`config.mk`:
```
export PLATFORM = asap7
export DESIGN_NAME = ps2_host_tx
export DESIGN_NICKNAME = d
export VERILOG_FILES = /design/src/rtl/ps2_pkg.sv /design/src/rtl/ps2_line_sync.sv /design/src/rtl/ps2_host_tx.sv
export SDC_FILE = /design/constraint.sdc
export NUM_CORES = 1
export LEC_CHECK = 0
export ABC_AREA = 1
export BUFFER_PORTS_ARGS = -buffer_cell BUFx2_ASAP7_75t_R
export CAP_MARGIN = 20
export CORE_MARGIN = 0.75
export CORE_UTILIZATION = 46
export CORNER = BC
export DETAILED_ROUTE_END_ITERATION = 12
export PLACE_DENSITY = 0.69
export SLEW_MARGIN = 0
export SYNTH_ARGS = -nofsm -noshare
export SYNTH_HDL_FRONTEND = slang
export SYNTH_SLANG_ARGS = --single-unit
```
`constraint.sdc`:
```
# times in ps, capacitances in fF
create_clock -name clk -period 250 [get_ports clk]
set_input_delay 50 -clock clk [delete_from_list [all_inputs] [get_ports clk]]
set_output_delay 50 -clock clk [all_outputs]
set_load 5 [all_outputs]
```
`src/rtl/ps2_pkg.sv`:
```
// Shared PS/2 definitions: transmitter state encoding, common command bytes and the odd-parity helper.
package ps2_pkg;

  typedef enum logic [2:0] {
    IDLE,
    INHIBIT,
    RELEASE,
    ACK,
    WAIT_IDLE
  } ps2_tx_state_e;

  localparam logic [7:0] CMD_SET_LEDS = 8'hED;
  localparam logic [7:0] CMD_ECHO     = 8'hEE;
  localparam logic [7:0] CMD_ENABLE   = 8'hF4;
  localparam logic [7:0] CMD_RESET    = 8'hFF;
  localparam logic [7:0] ACK_BYTE     = 8'hFA;

  function automatic logic odd_parity(input logic [7:0] b);
    return ~^b;
  endfunction

endpackage

```
`src/rtl/ps2_line_sync.sv`:
```
// Synchronizes the PS/2 clock and data pad levels into clk and flags each falling edge of
// the synchronized PS/2 clock with a one-cycle strobe. Shared by the transmit and receive paths.
module ps2_line_sync #(
  parameter int SYNC_STAGES = 2
) (
  input  logic clk,
  input  logic rst,
  input  logic clk_in,
  input  logic data_in,
  output logic clk_s,
  output logic data_s,
  output logic fall
);

  logic [SYNC_STAGES-1:0] clk_p;
  logic [SYNC_STAGES-1:0] data_p;
  logic                   clk_prev;

  // Flops come out of reset at 1 so an idle bus never looks like a falling edge.
  always_ff @(posedge clk or negedge rst) begin
    if (!rst) begin
      clk_p    <= '1;
      data_p   <= '1;
      clk_prev <= 1'b1;
    end else begin
      clk_p    <= {clk_p[SYNC_STAGES-2:0], clk_in};
      data_p   <= {data_p[SYNC_STAGES-2:0], data_in};
      clk_prev <= clk_p[SYNC_STAGES-1];
    end
  end

  assign clk_s  = clk_p[SYNC_STAGES-1];
  assign data_s = data_p[SYNC_STAGES-1];
  assign fall   = clk_prev & ~clk_s;

endmodule

```
`src/rtl/ps2_host_tx.sv`:
```
// Host-to-device PS/2 command transmitter (request-to-send, open-drain clock/data control).
// Define PS2_TX_TIMEOUT_EN to enable the watchdog from clock release to ack/bus idle.
module ps2_host_tx
  import ps2_pkg::*;
#(
  parameter int INHIBIT_CYCLES = 6000,
  parameter int TIMEOUT_CYCLES = 750000,
  parameter int SYNC_STAGES    = 2
) (
  input  logic       clk,
  input  logic       rst,
  input  logic [7:0] cmd_byte,
  input  logic       cmd_valid,
  output logic       cmd_ready,
  output logic       tx_busy,
  output logic       tx_done,
  output logic       tx_error,
  input  logic       ps2_clk_in,
  input  logic       ps2_data_in,
  output logic       ps2_clk_oe,
  output logic       ps2_data_oe
);

  localparam int CNT_MAX = (INHIBIT_CYCLES > TIMEOUT_CYCLES) ? INHIBIT_CYCLES : TIMEOUT_CYCLES;
  localparam int CNT_W   = $clog2(CNT_MAX + 1);
  localparam logic [CNT_W-1:0] INH_LAST = CNT_W'(INHIBIT_CYCLES - 1);
`ifdef PS2_TX_TIMEOUT_EN
  localparam logic [CNT_W-1:0] TO_LAST  = CNT_W'(TIMEOUT_CYCLES - 1);
`endif

  ps2_tx_state_e    state, state_d;
  logic [CNT_W-1:0] cnt, cnt_d, cnt_inc;
  logic [3:0]       bitcnt, bitcnt_d;
  logic             dbit, dbit_d;
  logic             done_d, err_d;
  logic             load;
  logic [7:0]       sh;
  logic             par;
  logic             clk_s, data_s, fall;

  ps2_line_sync #(
    .SYNC_STAGES(SYNC_STAGES)
  ) u_sync (
    .clk    (clk),
    .rst    (rst),
    .clk_in (ps2_clk_in),
    .data_in(ps2_data_in),
    .clk_s  (clk_s),
    .data_s (data_s),
    .fall   (fall)
  );

  assign cnt_inc = (cnt == '1) ? cnt : cnt + 1'b1;

  always_comb begin
    state_d  = state;
    cnt_d    = cnt;
    bitcnt_d = bitcnt;
    dbit_d   = dbit;
    done_d   = 1'b0;
    err_d    = 1'b0;
    load     = 1'b0;
    case (state)
      IDLE: begin
        if (cmd_valid) begin
          load     = 1'b1;
          cnt_d    = '0;
          bitcnt_d = '0;
          state_d  = INHIBIT;
        end
      end
      INHIBIT: begin
        if (cnt == INH_LAST) begin
          cnt_d   = '0;
          dbit_d  = 1'b1;
          state_d = RELEASE;
        end else begin
          cnt_d = cnt_inc;
        end
      end
      RELEASE: begin
        // The device samples on its rising edge, so the next bit goes out right after each fall.
        if (fall) begin
          bitcnt_d = bitcnt + 4'd1;
          if (bitcnt < 4'd8) begin
            dbit_d = ~sh[bitcnt[2:0]];
          end else if (bitcnt == 4'd8) begin
            dbit_d = ~par;
          end else begin
            dbit_d  = 1'b0;
            state_d = ACK;
          end
        end
      end
      ACK: begin
        if (fall) begin
          if (!data_s) begin
            state_d = WAIT_IDLE;
          end else begin
            err_d   = 1'b1;
            state_d = IDLE;
          end
        end
      end
      WAIT_IDLE: begin
        if (clk_s && data_s) begin
          done_d  = 1'b1;
          state_d = IDLE;
        end
      end
      default: state_d = IDLE;
    endcase
`ifdef PS2_TX_TIMEOUT_EN
    if (state inside {RELEASE, ACK, WAIT_IDLE}) begin
      cnt_d = cnt_inc;
      if (cnt == TO_LAST) begin
        done_d  = 1'b0;
        err_d   = 1'b1;
        state_d = IDLE;
      end
    end
`endif
  end

  always_ff @(posedge clk or negedge rst) begin
    if (!rst) begin
      state    <= IDLE;
      cnt      <= '0;
      bitcnt   <= '0;
      dbit     <= 1'b0;
      tx_done  <= 1'b0;
      tx_error <= 1'b0;
    end else begin
      state    <= state_d;
      cnt      <= cnt_d;
      bitcnt   <= bitcnt_d;
      dbit     <= dbit_d;
      tx_done  <= done_d;
      tx_error <= err_d;
    end
  end

  always_ff @(posedge clk) begin
    if (load) begin
      sh  <= cmd_byte;
      par <= odd_parity(cmd_byte);
    end
  end

  assign cmd_ready   = (state == IDLE);
  assign tx_busy     = (state != IDLE);
  assign ps2_clk_oe  = (state == INHIBIT);
  // Start bit goes low in the final inhibit cycle, while the clock is still held.
  assign ps2_data_oe = ((state == INHIBIT) && (cnt == INH_LAST)) || ((state == RELEASE) && dbit);

endmodule

```
==> metrics.cfg, run 1 <==
[power]
netSwitchingPower_uw = 536.7
clockPowerShare = 0.131
power_frac_comb = 0.566
powerDensity_nw_per_um2 = 21830
intPower_uw = 560.1
peakVddDrop_mv = 6.952
total_power_uw = 1097
pwr-share-seq = 0.303
swShare = 0.4893
p_leak_uw = 0.02730

[setup_path]
worstPathArrival_ps = 199
cp-start-kind = flip-flop
critPathMaxFanout = 2
r2r-end = cnt[2]
crit_top_cell = NOR2x1
path_class = flip-flop to output port
crit_path_max_incr_delay_ps = 51
critPathRequiredTime_ps = 200
reg2reg_depth = 6
end_kind = output port
crit_end = ps2_data_oe
startpoint = cnt[0]
reg2reg_from = cnt[6]
worstPathCellList = NOR2x1, NAND2x2, NOR2x1, INVx1, NOR3x1, AO32x1, BUFx3
cp_slowest_cell = DFFASRHQNx1
r2r_setup_slack_ps = 28

[run_status]
status = complete, no violations

[worst_hold_path]
hold_path_class = input pin to flip-flop
hp-start = ps2_data_in

[cells_and_area]
final_cell_mix = NAND2x1 (50), INVx1 (43), OAI21x1 (40), DFFASRHQNx1 (35), TIEHIx1 (35)
final_common_cell = NAND2x1
utilization = 0.5531
fin_nets = 416
drive_above_1_share = 0.2748
diodes = 0
synthToLayoutAreaGrowth_pct = 17.41
final_cell_area_um2 = 50.24

[drt]
wl_m2_um = 264
viasPerCell = 5.916
wl_m4_um = 35
finalWirelength_um = 701
drc_errors = 0
dr_total_vias = 2804
first_iter_violations = 54
dr.pass1.iters = 3
m3_length_um = 393
routedWlPerCell_um = 1.479
drtAntennaViolNets = 0

[flow_run]
drv_cap = 0

[grt]
grt_pass1_wl_um = 1232
grt_pass1_vias = 2856
grt_start_max_net_pins = 36
grt_overflow_total = 0
grt_use_total = 0.07608

[floorplanning]
die_h_um = 11.15
core_um2 = 90.83
std_cell_rows = 35
dieArea_um2 = 124.2
initial_core_util = 0.4711
die_x_um = 11.15
num_io_pins = 19

[logic_synthesis]
synth_warnings = 1
synth_simple_gate_area_frac = 0.3121
synth_compound_area_frac = 0.1806
ys_types = 29
ys_async_sr_fraction = 0.7955
synth.avg_cell_area_um2 = 0.1341
ys_seq_elements = 44
synth-adder-area-share = 0
synth-xor-area-share = 0.05622
ys.flop_type = DFFASRHQNx1
syn_area_um2 = 42.79
seq_area_frac_synth = 0.3714
synth_comb_area_leader = simple AND/OR/NAND/NOR gates
synthCells = 319

[timing]
setup_viol = 0
slew_headroom = 0.6170
drv_slew = 0
layout_min_cycle_time_ps = 249.5
hold_viol = 0
post-route-period-util = 0.9978
setup-tns-final_ps = 0
fin_worst_skew_ps = 5.733
rsz0062_at_grt = true
fmax_mhz = 4009
tightestPinTransition_ps = 122.6
timing.final.ws_setup_ps = 0.5433

[clock_tree]
cts_buffers = 5
clk_pin_slew_ps = 37
cts_buffer_depth = 2
root_buffer = BUFx2
clkLatencyLatePin_ps = 43
numClockSinks = 44
h-tree-depth = 2
cts_tree = built

[placed_design]
placed_area_um2 = 47.24
place_congestion = 0.5597
port_buffers = 18
dp_hpwl_um = 524.2
place_ws_ps = 21.93

## through the flow
step,hold slack (ps),instances
3_5_place_dp,31.79,441
6_report,13.07,474
3_3_place_gp,31.41,441
4_1_cts,0.9426,472
2_1_floorplan,24.21,353
5_1_grt,9.520,474
## cells by family (layout without fill, tap and decap cells)
kind of cell,after synthesis,in the layout
AOI/OAI and AO/OA,69,69
xor gates and xnor gates,15,15
buffers and inverters,57,108
DFF,44,44
other,1,35
and+or+nand+nor,133,133
## cell usage after synthesis (2+ instances only)
master | instances | area (um^2)
AND4x1 | 3 | 0.3062
INVx1 | 44 | 1.925
OR5x1 | 2 | 0.2333
NOR2x2 | 6 | 0.8748
DFFHQNx1 | 9 | 2.624
BUFx6f | 3 | 0.4374
NAND2x1 | 52 | 4.549
INVx2 | 3 | 0.1750
AOI21x1 | 12 | 1.400
OAI21x1 | 40 | 4.666
AND3x1 | 14 | 1.225
NAND2x2 | 2 | 0.2916
XOR2x2 | 14 | 2.245
BUFx3 | 3 | 0.2624
BUFx4f | 2 | 0.2333
NOR2x1 | 27 | 2.362
DFFASRHQNx1 | 35 | 13.27
OA21x2 | 10 | 1.021
AO21x1 | 6 | 0.5249
NOR3x1 | 3 | 0.4811
OR3x1 | 3 | 0.2624
AND2x2 | 10 | 0.8748
NAND3x1 | 10 | 1.604
## worst min-delay path by stage
stage | end | cells past startpoint
floorplan | u_sync.clk_p[0] | 0
global placement | u_sync.clk_p[1] | 1
detailed placement | u_sync.clk_p[1] | 1
CTS | u_sync.clk_p[0] | 1
global route | u_sync.data_p[0] | 2
finish | u_sync.data_p[0] | 2
## registers in the layout, summed over array words and instances (netlist names)
| register | count |
|---|---|
| u_sync.data_p | 2 |
| sh | 8 |
| tx_done | 1 |
| u_sync.clk_p | 2 |
| bitcnt | 4 |
| u_sync.clk_prev | 1 |
| tx_error | 1 |
| cnt | 20 |
| dbit | 1 |
| par | 1 |
| state | 3 |
## per-layer routing
layer,global-route usage,up-vias,share of wire
M1,-,1144,-
M2,0.1611,1560,0.38
M3,0.1738,92,0.56
M4,0.01635,8,0.050
M5,0.01427,0,0.010
M6,0,0,0
M7,0,-,0
## repair_timing
item | 4_1_cts | 5_1_grt
endpoints found under the setup margin | 1 | 1
hold buffers | 0 | 2
setup buffers | 23 | 0
pin swaps | 5 | 1
endpoints found under the hold margin | 0 | 2
gates resized for setup | 4 | 0
## power groups by stage
stage	Combinational, uW	Clock, uW	Sequential (uW)
3_5_place_dp	585	0	349
3_3_place_gp	581	0	349
5_1_grt	653	154	337
6_report	621	144	332
2_1_floorplan	533	0	342
4_1_cts	623	147	333
## worst max-delay path: cells and delay by family, from the launching register on
kind / cells / cell delay, ps
and+or+nand+nor: 4 / 52
AOI/OAI and AO/OA: 1 / 24
DFF: 1 / 51
buffers and inverters: 2 / 27
## area by class of cell
cell class | instances | area, um^2
Tie cell | 35 | 1.531
Inverter | 47 | 2.114
Timing Repair Buffer | 53 | 4.359
Tap cell | 70 | 2.041
Sequential cell | 44 | 15.89
Clock inverter | 3 | 0.3353
Clock buffer | 5 | 0.3645
Fill cell | 498 | 40.59
Multi-Input combinational cell | 217 | 23.61
No activity file was read; power rests on OpenSTA's default activity.
==> inputs of run 2 (changes only) <==
--- a/config.mk
+++ b/config.mk
@@ -8,12 +8,16 @@
 export ABC_AREA = 1
 export BUFFER_PORTS_ARGS = -buffer_cell BUFx2_ASAP7_75t_R
 export CAP_MARGIN = 20
+export CORE_ASPECT_RATIO = 1.25
 export CORE_MARGIN = 0.75
 export CORE_UTILIZATION = 46
 export CORNER = BC
 export DETAILED_ROUTE_END_ITERATION = 12
+export GPL_TIMING_DRIVEN = 0
 export PLACE_DENSITY = 0.69
 export SLEW_MARGIN = 0
 export SYNTH_ARGS = -nofsm -noshare
 export SYNTH_HDL_FRONTEND = slang
+export SYNTH_HIERARCHICAL = 1
+export SYNTH_MINIMUM_KEEP_SIZE = 0
 export SYNTH_SLANG_ARGS = --single-unit
==> metrics.cfg, run 2 <==
[floorplanning]
die_h_um = 12.38
core_um2 = 93.90
die_x_um = 10.21
num_io_pins = 19
initial_core_util = 0.4643
std_cell_rows = 40
dieArea_um2 = 126.4

[drt]
dr.pass1.iters = 4
drtAntennaViolNets = 0
routedWlPerCell_um = 1.462
first_iter_violations = 46
drc_errors = 0
viasPerCell = 5.868
finalWirelength_um = 721
dr_total_vias = 2893

[placed_design]
port_buffers = 18
place_congestion = 0.5931
dp_hpwl_um = 519.2

[grt]
grt_use_total = 0.07470
grt_overflow_total = 0
grt_start_max_net_pins = 36
grt_pass1_wl_um = 1206
grt_pass1_vias = 2755

[clock_tree]
numClockSinks = 44
root_buffer = BUFx4
cts_buffers = 5
cts_tree = built
cts_buffer_depth = 2
h-tree-depth = 2
clkLatencyLatePin_ps = 44
clk_pin_slew_ps = 22

[power]
pwr-share-seq = 0.288
clockPowerShare = 0.114
intPower_uw = 724.0
p_leak_uw = 0.02880
peakVddDrop_mv = 6.989
swShare = 0.4795
powerDensity_nw_per_um2 = 26610
power_frac_comb = 0.598
total_power_uw = 1391
netSwitchingPower_uw = 666.9

[cells_and_area]
synthToLayoutAreaGrowth_pct = 19.90
fin_nets = 425
final_cell_mix = NAND2x1 (51), INVx1 (41), DFFASRHQNx1 (35), TIEHIx1 (35), BUFx3 (34)
diodes = 0
largest_reg_flops = 20
final_common_cell = NAND2x1
top_regs = cnt: 20 flops, sh: 8 flops, bitcnt: 4 flops
drive_above_1_share = 0.2809
regMostFlops = cnt

[timing]
drv_slew = 0
rsz0062_at_grt = true
slew_headroom = 0.5985
post-route-period-util = 0.9895
setup_viol = 0
layout_min_cycle_time_ps = 247.4
hold_viol = 0
tightestPinTransition_ps = 128.5
fin_worst_skew_ps = 3.295
fmax_mhz = 4042
hold_slack_ps = 2.142

[logic_synthesis]
ys_top_cells_by_area = DFFASRHQNx1 (30%), NAND2x1 (10%), OAI21x1 (8.8%)
syn_area_um2 = 43.59
ys_async_sr_fraction = 0.7955
seq_area_frac_synth = 0.3645
synth_warnings = 33
yosys.area.top_type_share = 0.3043
synthCells = 325
synthTopCellsByCount = NAND2x1 (51), INVx1 (43), DFFASRHQNx1 (35)
ys_seq_elements = 44
ys_types = 28
synth.most_common_cell = NAND2x1
synth.avg_cell_area_um2 = 0.1341
ys.flop_type = DFFASRHQNx1
synth_top_area_cell = DFFASRHQNx1

[setup_path]
worstPathArrival_ps = 197
critPathMaxFanout = 2
worstPathCellList = NOR2x1, NAND3x1, NOR3x1, AO32x1, BUFx3
path_class = flip-flop to output port
end_kind = output port
cp_slowest_cell = DFFASRHQNx1
cp-start-kind = flip-flop
critPathRequiredTime_ps = 200
crit_path_max_incr_delay_ps = 49

[worst_hold_path]
hold_path_class = input pin to flip-flop

[run_status]
status = complete, no violations

[flow_run]
drv_cap = 0

-- run 2: cell types whose count changed after synthesis, moves of 5 or more --
cell and change:
AOI21x1 -5, AO21x1 +5, BUFx2 +5, OR4x1 +5, OAI21x1 -7, NAND3x1 +11
-- run 2: power groups by stage --
stage | Clock [uW] | Sequential (uW) | Combinational, uW
after floorplan | 0 | 420 | 676
after global placement | 0 | 428 | 754
after detailed placement | 0 | 428 | 760
after CTS | 161 | 401 | 821
after global routing | 168 | 406 | 871
final | 158 | 401 | 832
-- run 2: worst paths after layout --
path | from | end | slack [ps] | cells past startpoint
setup / recovery | cnt[2] | ps2_data_oe | 3 | 5
hold / removal | ps2_clk_in | u_sync/clk_p[0] | 2 | 1
setup reg to reg | cnt[0] | cnt[12] | 26 | 10
hold reg to reg | u_sync/data_p[0] | u_sync/data_p[1] | 31 | 1
max in group asynchronous | rst | u_sync/data_p[1] | 169 | 1
min in group asynchronous | rst | cnt[1] | 24 | 1
-- run 2: critical path, delay by kind of cell, from the launching register on --
family	cells	cell delay (ps)
buffers and inverters	1	18
AND/OR/NAND/NOR	3	58
flip-flops	1	49
AO/OA/AOI/OAI	1	27
-- run 2: repair_timing --
| action | CTS | global route |
|---|---|---|
| hold buffers | 0 | 1 |
| setup buffers | 19 | 10 |
| setup endpoints to repair | 2 | 1 |
| pin swaps | 1 | 6 |
| hold endpoints to repair | 0 | 1 |
| resized for setup | 8 | 2 |
-- run 2: per-layer routing --
layer / track usage / routed length [um]
M7: 0 / 0
M6: 0 / 0
M5: 0.02207 / 19
M3: 0.1612 / 390
M4: 0.01455 / 29
M2: 0.1650 / 282
-- run 2: cell families after synthesis --
| logic type | count (synthesis) | share of synthesized area |
|---|---|---|
| other cells | 2 | 0.002007 |
| xor+xnor | 15 | 0.05518 |
| flops | 44 | 0.3645 |
| compound gates | 64 | 0.1632 |
| buf+inv | 59 | 0.07659 |
| simple gates | 141 | 0.3385 |
-- run 2: final cells by class --
type                    instances  area (um^2)
plain buffers                  13        1.341
clock buffers                   5       0.5103
clock inverters                 3       0.2770
fillers                       531        41.63
inverters                      45        2.056
multi-input cells             220        24.39
flip-flops and latches         44        15.89
well taps                      80        2.333
tie cells                      35        1.531
repair buffers                 48        3.937
-- run 2: through the flow --
step / setup TNS [ps] / cells / cell area, um^2 / worst slack, ps / util
detailed placement: 0 / 456 / 48.68 / 16.19 / 0.5185
CTS: 0 / 482 / 51.28 / 0.1232 / 0.5461
floorplan: 0 / 358 / 45.04 / 37.12 / -
global route: -3.513 / 493 / 52.27 / -3.513 / 0.5567
global placement: 0 / 456 / 48.68 / 18.86 / 0.5185
finish: 0 / 493 / 52.27 / 2.625 / 0.5567
